$ cat config.mk
export PLATFORM = asap7
export DESIGN_NAME = sma_signal_engine_flat
export DESIGN_NICKNAME = d
export VERILOG_FILES = /design/src/rtl/sma_pkg.sv /design/src/rtl/sma_signal_engine_if.sv /design/src/rtl/sma_trend_stage.sv /design/src/rtl/sma_signal_engine.sv /design/src/flat_wrapper.sv
export SDC_FILE = /design/constraint.sdc
export NUM_CORES = 1
export LEC_CHECK = 0
export BUFFER_PORTS_ARGS = -buffer_cell BUFx2_ASAP7_75t_R
export CORE_ASPECT_RATIO = 0.5
export CORE_MARGIN = 1
export CORE_UTILIZATION = 28
export CORNER = WC
export DETAILED_ROUTE_END_ITERATION = 10
export PLACE_DENSITY = 0.43
export SYNTH_ARGS = -nofsm -noshare
export SYNTH_HDL_FRONTEND = slang
export SYNTH_HIERARCHICAL = 1
export SYNTH_MINIMUM_KEEP_SIZE = 0
export SYNTH_SLANG_ARGS = --single-unit
$ cat constraint.sdc
# times in ps, capacitances in fF
create_clock -name clk -period 1200 [get_ports clk]
set_clock_uncertainty 15 [all_clocks]
set_input_delay 240 -clock clk [delete_from_list [all_inputs] [get_ports clk]]
set_output_delay 240 -clock clk [all_outputs]
set_load 0.5 [all_outputs]
$ cat src/rtl/sma_pkg.sv
// Shared types and helpers for the SMA signal engine.
//   pos_e    : position encoding driven on the position output
//   score_w  : width of the signed trend score for a given channel width / pair count
//   popcount : number of set bits in a flag vector (up to 64 channels)
package sma_pkg;

  typedef enum logic [1:0] {
    POS_FLAT     = 2'd0,
    POS_LONG     = 2'd1,
    POS_SHORT    = 2'd2,
    POS_COOLDOWN = 2'd3
  } pos_e;

  // One bit for sign, one for the difference of two unsigned values,
  // plus growth for summing n_pairs differences.
  function automatic int score_w(input int data_w, input int n_pairs);
    return data_w + $clog2(n_pairs) + 2;
  endfunction

  function automatic int popcount(input logic [63:0] v);
    int n;
    n = 0;
    for (int i = 0; i < 64; i++) begin
      n += int'(v[i]);
    end
    return n;
  endfunction

endpackage

$ cat src/rtl/sma_signal_engine_if.sv
// Sample input / trade output bundle of the SMA signal engine.
//   flush, sma_valid, sma_data        : upstream (SMA preprocessor) side
//   buy_pulse, sell_pulse, position,
//   score_out, trade_count            : downstream (order entry) side
// master = driver of samples, slave = the engine.
interface sma_signal_engine_if #(
  parameter int DATA_W  = 8,
  parameter int N_CH    = 6,
  parameter int N_PAIRS = 2
);
  import sma_pkg::*;

  localparam int SCORE_W = score_w(DATA_W, N_PAIRS);

  logic                      flush;
  logic                      sma_valid;
  logic [N_CH*DATA_W-1:0]    sma_data;
  logic                      buy_pulse;
  logic                      sell_pulse;
  logic [1:0]                position;
  logic signed [SCORE_W-1:0] score_out;
  logic [15:0]               trade_count;

  modport master (
    output flush, sma_valid, sma_data,
    input  buy_pulse, sell_pulse, position, score_out, trade_count
  );

  modport slave (
    input  flush, sma_valid, sma_data,
    output buy_pulse, sell_pulse, position, score_out, trade_count
  );

endinterface

$ cat src/rtl/sma_trend_stage.sv
// First pipeline stage: remembers the previous sample, flags per-channel
// rise/fall and computes the signed fast-minus-slow trend score.
//   clk, rst_n      : clock, async active-low reset
//   flush           : clears primed/s1_valid, drops the current sample
//   sma_valid/data  : incoming packed channels, ch0 in the LSBs
//   rise, fall      : per-channel direction flags of the last primed sample
//   score           : registered signed trend score
//   s1_valid        : one-cycle strobe, rise/fall/score are fresh
module sma_trend_stage
  import sma_pkg::*;
#(
  parameter int DATA_W  = 8,
  parameter int N_CH    = 6,
  parameter int N_PAIRS = 2
) (
  input  logic                                         clk,
  input  logic                                         rst_n,
  input  logic                                         flush,
  input  logic                                         sma_valid,
  input  logic [N_CH*DATA_W-1:0]                       sma_data,
  output logic [N_CH-1:0]                              rise,
  output logic [N_CH-1:0]                              fall,
  output logic signed [score_w(DATA_W, N_PAIRS)-1:0]   score,
  output logic                                         s1_valid
);

  localparam int SCORE_W = score_w(DATA_W, N_PAIRS);

  logic [N_CH*DATA_W-1:0]    prev_data;
  logic                      primed;
  logic [N_CH-1:0]           rise_c;
  logic [N_CH-1:0]           fall_c;
  logic signed [SCORE_W-1:0] score_c;

  always_comb begin
    rise_c = '0;
    fall_c = '0;
    for (int i = 0; i < N_CH; i++) begin
      rise_c[i] = sma_data[i*DATA_W +: DATA_W] > prev_data[i*DATA_W +: DATA_W];
      fall_c[i] = sma_data[i*DATA_W +: DATA_W] < prev_data[i*DATA_W +: DATA_W];
    end
  end

  // Channels are zero-extended before subtracting so the sum never wraps.
  always_comb begin
    score_c = '0;
    for (int k = 0; k < N_PAIRS; k++) begin
      score_c = score_c
              + $signed(SCORE_W'(sma_data[k*DATA_W +: DATA_W]))
              - $signed(SCORE_W'(sma_data[(k+N_PAIRS)*DATA_W +: DATA_W]));
    end
  end

  always_ff @(posedge clk or negedge rst_n) begin
    if (!rst_n) begin
      prev_data <= '0;
      primed    <= 1'b0;
      rise      <= '0;
      fall      <= '0;
      score     <= '0;
      s1_valid  <= 1'b0;
    end else if (flush) begin
      primed    <= 1'b0;
      s1_valid  <= 1'b0;
    end else begin
      s1_valid <= 1'b0;
      if (sma_valid) begin
        prev_data <= sma_data;
        if (!primed) begin
          primed <= 1'b1;
        end else begin
          rise     <= rise_c;
          fall     <= fall_c;
          score    <= score_c;
          s1_valid <= 1'b1;
        end
      end
    end
  end

endmodule

$ cat src/rtl/sma_signal_engine.sv
// SMA trend/confluence signal engine: stage-1 trend extraction followed by
// a position state machine issuing one-cycle buy/sell strobes.
//   clk, rst_n : clock, async active-low reset
//   bus        : sample input and trade outputs (slave side)
//
// state        | meaning
// -------------+-------------------------------------------------------
// POS_FLAT     | no position, entry on up&cr (buy) or dn&cf (sell)
// POS_LONG     | long, exits with sell on dn&cf
// POS_SHORT    | short, exits with buy on up&cr
// POS_COOLDOWN | post-exit hold, counts scored samples down to FLAT
module sma_signal_engine
  import sma_pkg::*;
#(
  parameter int DATA_W   = 8,
  parameter int N_CH     = 6,
  parameter int N_PAIRS  = 2,
  parameter int THRESH   = 77,
  parameter int CONF_TH  = 3,
  parameter int COOLDOWN = 4
) (
  input logic                clk,
  input logic                rst_n,
  sma_signal_engine_if.slave bus
);

  localparam int   SCORE_W = score_w(DATA_W, N_PAIRS);
  localparam int   CNT_W   = $clog2(N_CH + 1);
  localparam int   CD_W    = (COOLDOWN > 0) ? $clog2(COOLDOWN + 1) : 1;
  localparam logic signed [SCORE_W-1:0] THRESH_P = SCORE_W'(THRESH);
  localparam logic signed [SCORE_W-1:0] THRESH_N = -SCORE_W'(THRESH);
  localparam logic [CD_W-1:0] CD_LOAD = CD_W'(COOLDOWN);
  localparam pos_e EXIT_STATE = (COOLDOWN == 0) ? POS_FLAT : POS_COOLDOWN;

  logic [N_CH-1:0]           rise;
  logic [N_CH-1:0]           fall;
  logic signed [SCORE_W-1:0] score;
  logic                      s1_valid;

  sma_trend_stage #(
    .DATA_W  (DATA_W),
    .N_CH    (N_CH),
    .N_PAIRS (N_PAIRS)
  ) u_trend (
    .clk       (clk),
    .rst_n     (rst_n),
    .flush     (bus.flush),
    .sma_valid (bus.sma_valid),
    .sma_data  (bus.sma_data),
    .rise      (rise),
    .fall      (fall),
    .score     (score),
    .s1_valid  (s1_valid)
  );

  logic [CNT_W-1:0] n_rise;
  logic [CNT_W-1:0] n_fall;
  logic             up, dn, cr, cf;

  assign n_rise = CNT_W'(popcount(64'(rise)));
  assign n_fall = CNT_W'(popcount(64'(fall)));
  assign up     = score > THRESH_P;
  assign dn     = score < THRESH_N;
  assign cr     = n_rise >= CNT_W'(CONF_TH);
  assign cf     = n_fall >= CNT_W'(CONF_TH);

  pos_e            state, state_nxt;
  logic [CD_W-1:0] cd_cnt, cd_nxt;
  logic            buy_q, sell_q, buy_nxt, sell_nxt;
  logic [15:0]     trade_q;

  always_ff @(posedge clk or negedge rst_n) begin
    if (!rst_n) begin
      state   <= POS_FLAT;
      cd_cnt  <= '0;
      buy_q   <= 1'b0;
      sell_q  <= 1'b0;
      trade_q <= '0;
    end else if (bus.flush) begin
      state   <= POS_FLAT;
      cd_cnt  <= '0;
      buy_q   <= 1'b0;
      sell_q  <= 1'b0;
    end else begin
      state   <= state_nxt;
      cd_cnt  <= cd_nxt;
      buy_q   <= buy_nxt;
      sell_q  <= sell_nxt;
      if ((buy_nxt || sell_nxt) && (trade_q != 16'hFFFF)) begin
        trade_q <= trade_q + 16'd1;
      end
    end
  end

  always_comb begin
    state_nxt = state;
    if (s1_valid) begin
      case (state)
        POS_FLAT: begin
          if (up && cr)      state_nxt = POS_LONG;
          else if (dn && cf) state_nxt = POS_SHORT;
        end
        POS_LONG:     if (dn && cf) state_nxt = EXIT_STATE;
        POS_SHORT:    if (up && cr) state_nxt = EXIT_STATE;
        // Terminal count: this scored sample takes the counter to zero.
        POS_COOLDOWN: if (cd_cnt <= CD_W'(1)) state_nxt = POS_FLAT;
        default:      state_nxt = POS_FLAT;
      endcase
    end
  end

  always_comb begin
    buy_nxt  = 1'b0;
    sell_nxt = 1'b0;
    cd_nxt   = cd_cnt;
    if (s1_valid) begin
      case (state)
        POS_FLAT: begin
          if (up && cr)      buy_nxt  = 1'b1;
          else if (dn && cf) sell_nxt = 1'b1;
        end
        POS_LONG: begin
          if (dn && cf) begin
            sell_nxt = 1'b1;
            cd_nxt   = CD_LOAD;
          end
        end
        POS_SHORT: begin
          if (up && cr) begin
            buy_nxt = 1'b1;
            cd_nxt  = CD_LOAD;
          end
        end
        POS_COOLDOWN: if (cd_cnt != '0) cd_nxt = cd_cnt - CD_W'(1);
        default: ;
      endcase
    end
  end

  assign bus.buy_pulse   = buy_q;
  assign bus.sell_pulse  = sell_q;
  assign bus.position    = state;
  assign bus.score_out   = score;
  assign bus.trade_count = trade_q;

endmodule

$ cat src/flat_wrapper.sv
// flat-port wrapper written by rule: the top's interface ports become plain ports
module sma_signal_engine_flat import sma_pkg::*;
#(
  parameter int DATA_W   = 8,
  parameter int N_CH     = 6,
  parameter int N_PAIRS  = 2,
  parameter int THRESH   = 77,
  parameter int CONF_TH  = 3,
  parameter int COOLDOWN = 4
)
  (clk, rst_n, bus_flush, bus_sma_valid, bus_sma_data, bus_buy_pulse, bus_sell_pulse, bus_position, bus_score_out, bus_trade_count);
  sma_signal_engine_if #(.DATA_W(DATA_W), .N_CH(N_CH), .N_PAIRS(N_PAIRS)) bus_i ();
  input logic clk;
  input logic rst_n;
  input wire logic [$bits(bus_i.flush)-1:0] bus_flush;
  input wire logic [$bits(bus_i.sma_valid)-1:0] bus_sma_valid;
  input wire logic [$bits(bus_i.sma_data)-1:0] bus_sma_data;
  output wire logic [$bits(bus_i.buy_pulse)-1:0] bus_buy_pulse;
  output wire logic [$bits(bus_i.sell_pulse)-1:0] bus_sell_pulse;
  output wire logic [$bits(bus_i.position)-1:0] bus_position;
  output wire logic [$bits(bus_i.score_out)-1:0] bus_score_out;
  output wire logic [$bits(bus_i.trade_count)-1:0] bus_trade_count;
  assign bus_i.flush = bus_flush;
  assign bus_i.sma_valid = bus_sma_valid;
  assign bus_i.sma_data = bus_sma_data;
  assign bus_buy_pulse = bus_i.buy_pulse;
  assign bus_sell_pulse = bus_i.sell_pulse;
  assign bus_position = bus_i.position;
  assign bus_score_out = bus_i.score_out;
  assign bus_trade_count = bus_i.trade_count;
  sma_signal_engine #(.DATA_W(DATA_W), .N_CH(N_CH), .N_PAIRS(N_PAIRS), .THRESH(THRESH), .CONF_TH(CONF_TH), .COOLDOWN(COOLDOWN)) u_core (.clk(clk), .rst_n(rst_n), .bus(bus_i));
endmodule
Word level (Yosys, flattened, before mapping) --
Cells that the tools add are included.
Word-level totals: register bits after elaboration 96, output and inout bits 31, logic and storage cells 96
Cells by class: $add $sub $neg 15, order comparisons 17, eq/ne operators 9, multiplexer cells 28, bitwise logic cells 1, reduce and logical (&&, ||, !) cells 15
Operators with widths (count):
- $gt A8 B8 Y1 | 6
- $lt A8 B8 Y1 | 6
- $add A3 B2 Y3 | 8
- $add A16 B1 Y16 const B | 1
- $ne A16 B16 Y1 const B | 1
- $mux W3 | 5
- $mux W2 | 7
- $mux W1 | 13
- $ne A3 B2 Y1 const B | 4
- $gt A11 B8 Y1 const B | 1
- $lt A11 B8 Y1 const B | 1
- $sub A10 B9 Y11 | 1
- $add A9 B9 Y10 | 1
- $reduce_and A5 Y1 | 2
- $pmux W3 S3 | 1
- $sub A8 B8 Y9 | 1
- $pmux W2 S4 | 1
- $ge A3 B2 Y1 const B | 2
- $add A1 B1 Y2 | 2
- $eq A2 B2 Y1 const B | 2
- $ne A4 B2 Y1 const B | 1
- $reduce_and A2 Y1 | 2
- $reduce_bool A2 Y1 | 2
- $reduce_bool A4 Y1 | 1
- 11 further kinds | 13

Depth between registers and ports, before layout --
depth after elaboration 14, mapped depth 14, depth with buffers taken out 14

By module --
The synthesis kept the hierarchy.
Modules (own cells, without submodules):
- sma_trend_stage | instances 1, cells each 489, area an instance 71.107 µm², seq. area each 27.294 µm²
- sma_signal_engine | instances 1, cells each 161, area an instance 21.710 µm², seq. area each 8.719 µm²

Least setup slack after synthesis --
OpenSTA, ideal clock, no wires.
kind input port to flip-flop, start input port bus_sma_data[0], end register u_core.u_trend.score[7], library setup time 34.9 ps, arrival 871.4 ps, required time 1150.1 ps, path slack 278.8 ps, stages 14, path buffers 0, cell sequence INVx1 AND2x2 FAx1 XNOR2x2 XNOR2x2 FAx1 INVx1 FAx1 MAJx2 MAJx2 MAJx2 MAJx2 XNOR2x2 AO21x1
Between the ends: longest elaborated chain between the ends 3
RTL lines:
- start, declared | line flat_wrapper.sv:17 | input wire logic [$bits(bus_i.sma_data)-1:0] bus_sma_data;
- $sub A8 B8 Y9 | line sma_trend_stage.sv:50 | - $signed(SCORE_W'(sma_data[(k+N_PAIRS)*DATA_W +: DATA_W]));
- $add A9 B9 Y10 | line sma_trend_stage.sv:49 | + $signed(SCORE_W'(sma_data[k*DATA_W +: DATA_W]))
- $sub A10 B9 Y11 | line sma_trend_stage.sv:50
- end signal, assigned | line sma_trend_stage.sv:74 | score <= score_c;
- end, declared | line sma_trend_stage.sv:23 | output logic signed [score_w(DATA_W, N_PAIRS)-1:0] score,
Every way passes these cells. A chain may end at the register's enable or synchronous reset.

Worst setup path after layout --
Ends and elaborated chain as after synthesis.

==> impl_metrics.tcl <==
set metrics [dict create \
    layout.nets 881 \
    syn2layout_area_growth_pct 15.36 \
    layout_worst_path_cycle_share 0.7586 \
    p_leak_nw 954.5 \
    std_cell_rows 47 \
    core_area_um2 326.2 \
    synth-seq-area-share 0.3880 \
    yosys_warning_count 34 \
    run_status "complete, no violations" \
    synth_xor_area_frac 0.1263 \
    fp.dieArea_um2 412.7 \
    route.detailed.drc 0 \
    yosys_register_bits 95 \
    place_hpwl_um 1482 \
    floorplan.io_pins 83 \
    cts.htree.levels 3 \
    powerDensity_nw_per_um2 2259 \
    dieHeight_um 14.87 \
    timing.final.crit_period_ps 910.3 \
    antenna_left 0 \
    grt_max_degree 51 \
    number_of_global_route_vias_before_repair 5759 \
    first_pass_iters 3 \
    diodes 0 \
    numCtsBuffers 9 \
    post-synth-top-count-cell "DFFASRHQNx1_ASAP7_75t_R" \
    cts.sink_count 95 \
    grt_usage 0.05845 \
    rsz0062_at_grt "no" \
    place.port_buffers 82 \
    wire_length_of_the_first_global_routing_pass_um 3015 \
    syn-cell-area_um2 92.82 \
    synthTopCellsByCount "DFFASRHQNx1_ASAP7_75t_R, INVx1_ASAP7_75t_R, AO21x1_ASAP7_75t_R" \
    synth_top_area_frac 0.3880 \
    die_width_um 27.75 \
    netlist.top_cell.by_area "DFFASRHQNx1_ASAP7_75t_R" \
    worst_ep_arrival_time_ps 947 \
    detail_route.vias_per_cell 6.738 \
    min_delay_path_class "flop to flop" \
    final_layout_size_suffix_gt1_frac 0.3451 \
    post_synth_inst_count 650 \
    grt_overflow_total 0 \
    max_clock_freq_mhz 1099 \
    timing.max_slew.rel_slack 0.3247 \
    drt_first_iter_violations 119 \
    crit_path_max_fanout 5 \
    synth_comb_area_leader "compound AO/OA/AOI/OAI gates" \
    synth_adder_area_share 0.06331 \
    syn_avg_cell_area_um2 0.1428 \
    final_core_util 0.3283 \
    tightestPinTransition_ps 216.1 \
    via_count 6320 \
    startpoint_type "input pin" \
    initial_core_util 0.2846 \
    postSynth.asyncResetShare 1.000 \
    hold_slack_ps 67.45 \
    clk_root_buffer_cell "BUFx8_ASAP7_75t_R" \
    setup_viol_count_final 0 \
    worst_ir_drop_vdd_uv 635.5 \
    yosys.area_share.simple 0.1695 \
    synth_compound_gate_area_share 0.1876 \
    cts_tree "built" \
    netlist-cell-type-count 41 \
    final.setup.tns_ps 0 \
    cts_hold_repair.buffers 0 \
    worstSetupPathType "input pin to flop" \
    hold_violations 0 \
    postCtsSetupRepairBufs 0 \
    globalplace.congestion 0.5356 \
    routedWlPerCell_um 2.090 \
    final_max_slew_viol_count 0 \
    timing.critical_path.to_type "flop" \
    cts_resized 0 \
    postSynth.topFlopCell "DFFASRHQNx1_ASAP7_75t_R" \
    design_power_total_mw 0.2419 \
    top_cells_by_area_synth "DFFASRHQNx1_ASAP7_75t_R, AO21x1_ASAP7_75t_R, XOR2x2_ASAP7_75t_R" \
    cts.clk_slew.worst_paths_ps 29 \
    insertion_delay_ps 84 \
    route.final.wire_length_um 1960 \
    cts_max_path_buffers 2 \
    crit_required_ps 1237 \
    timing.max_cap.violations 0 \
]
[cell families after synthesis]
kind of cell | after synthesis
flops | 95
other cells | 2
compound gates | 158
buf+inv | 112
xor+xnor | 73
simple gates | 173
fa+ha+maj | 37
[cells in the final DEF, fill, tap and decap left out, types with 4 or more instances in the layout]
| cell type | n |
|---|---|
| DFFASRHQNx1_ASAP7_75t_R | 95 |
| TIEHIx1_ASAP7_75t_R | 95 |
| INVx1_ASAP7_75t_R | 83 |
| BUFx2_ASAP7_75t_R | 81 |
| AO21x1_ASAP7_75t_R | 74 |
| NOR2x1_ASAP7_75t_R | 66 |
| XOR2x2_ASAP7_75t_R | 40 |
| XNOR2x2_ASAP7_75t_R | 32 |
| OA211x2_ASAP7_75t_R | 24 |
| AND2x2_ASAP7_75t_R | 23 |
| MAJx2_ASAP7_75t_R | 23 |
| OR3x1_ASAP7_75t_R | 20 |
| NAND2x1_ASAP7_75t_R | 18 |
| FAx1_ASAP7_75t_R | 14 |
| AND4x1_ASAP7_75t_R | 12 |
| OA21x2_ASAP7_75t_R | 12 |
| AO221x1_ASAP7_75t_R | 11 |
| AND3x1_ASAP7_75t_R | 10 |
| OR2x2_ASAP7_75t_R | 10 |
| BUFx8_ASAP7_75t_R | 9 |
| AOI21x1_ASAP7_75t_R | 9 |
| AO22x1_ASAP7_75t_R | 8 |
| OR4x2_ASAP7_75t_R | 7 |
| OAI21x1_ASAP7_75t_R | 5 |
| AOI211x1_ASAP7_75t_R | 5 |
| AOI22x1_ASAP7_75t_R | 4 |
[state kept, by name (all words and copies together), names as in the netlist]
| name | cells |
|---|---|
| u_core/u_trend/rise | 6 |
| u_core/u_trend/score | 10 |
| u_core/bus.buy_pulse | 1 |
| u_core/cd_cnt | 3 |
| u_core/bus.position | 2 |
| u_core/u_trend/s1_valid | 1 |
| u_core/u_trend/fall | 6 |
| u_core/u_trend/prev_data | 48 |
| u_core/bus.sell_pulse | 1 |
| u_core/bus.trade_count | 16 |
| u_core/u_trend/primed | 1 |
[per-stage QoR]
step                worst slack (ps)  instances  cell area [um^2]
global route                   262.0        938             107.1
detailed placement             197.4        922             104.6
global placement               208.4        922             104.6
finish                         289.7        938             107.1
CTS                            290.4        938             107.1
floorplan                      278.8        743             96.88
[worst paths after layout]
check                                                   start                                  endpoint  slack (ps)  cells after the start
max                                           bus_sma_data[0]       u_core/u_trend/score[7]$_DFFE_PN0P_         290                     15
max reg2reg                u_core/u_trend/fall[0]$_DFFE_PN0P_     u_core/bus.trade_count[3]$_DFFE_PN0P_         482                      9
min reg2reg                u_core/u_trend/rise[1]$_DFFE_PN0P_        u_core/u_trend/rise[1]$_DFFE_PN0P_          67                      1
max in group asynchronous                               rst_n        u_core/u_trend/fall[0]$_DFFE_PN0P_         779                      2
min                        u_core/u_trend/rise[1]$_DFFE_PN0P_        u_core/u_trend/rise[1]$_DFFE_PN0P_          67                      1
min in group asynchronous                               rst_n  u_core/u_trend/prev_data[23]$_DFFE_PN0P_         181                      1
[power breakdown]
| group | switching (mW) | internal, mW |
|---|---|---|
| Clock | 0.0298 | 0.0228 |
| Combinational | 0.0475 | 0.0557 |
| Sequential | 0.0102 | 0.0749 |
| Total | 0.0874 | 0.153 |
[critical path, stage by stage]
cell and delay [ps]:
BUFx2_ASAP7_75t_R 30, INVx1_ASAP7_75t_R 23, AND2x2_ASAP7_75t_R 36, FAx1_ASAP7_75t_R 47, XNOR2x2_ASAP7_75t_R 68, XNOR2x2_ASAP7_75t_R 42, FAx1_ASAP7_75t_R 117, INVx1_ASAP7_75t_R 37
FAx1_ASAP7_75t_R 43, MAJx2_ASAP7_75t_R 56, MAJx2_ASAP7_75t_R 47, MAJx2_ASAP7_75t_R 46, MAJx2_ASAP7_75t_R 44, XNOR2x2_ASAP7_75t_R 44, AO21x1_ASAP7_75t_R 26
[per-layer routing]
| layer | global-route usage | up-vias | wire length, um |
|---|---|---|---|
| M1 | - | 2379 | - |
| M3 | 0.1041 | 238 | 875 |
| M5 | 0.02304 | 0 | 103 |
| M4 | 0.02136 | 80 | 112 |
| M7 | 0 | - | 0 |
| M6 | 0 | 0 | 0 |
| M2 | 0.1395 | 3623 | 869 |
[cell type report]
cell class	instances	area, um^2
Clock buffer	9	1.575
Clock inverter	7	0.8894
Fill cell	1566	219.1
Inverter	88	3.995
Multi-Input combinational cell	441	50.74
Sequential cell	95	36.01
Tap cell	118	3.441
Tie cell	95	4.155
Timing Repair Buffer	85	6.269
No activity file was read; power rests on OpenSTA's default activity.
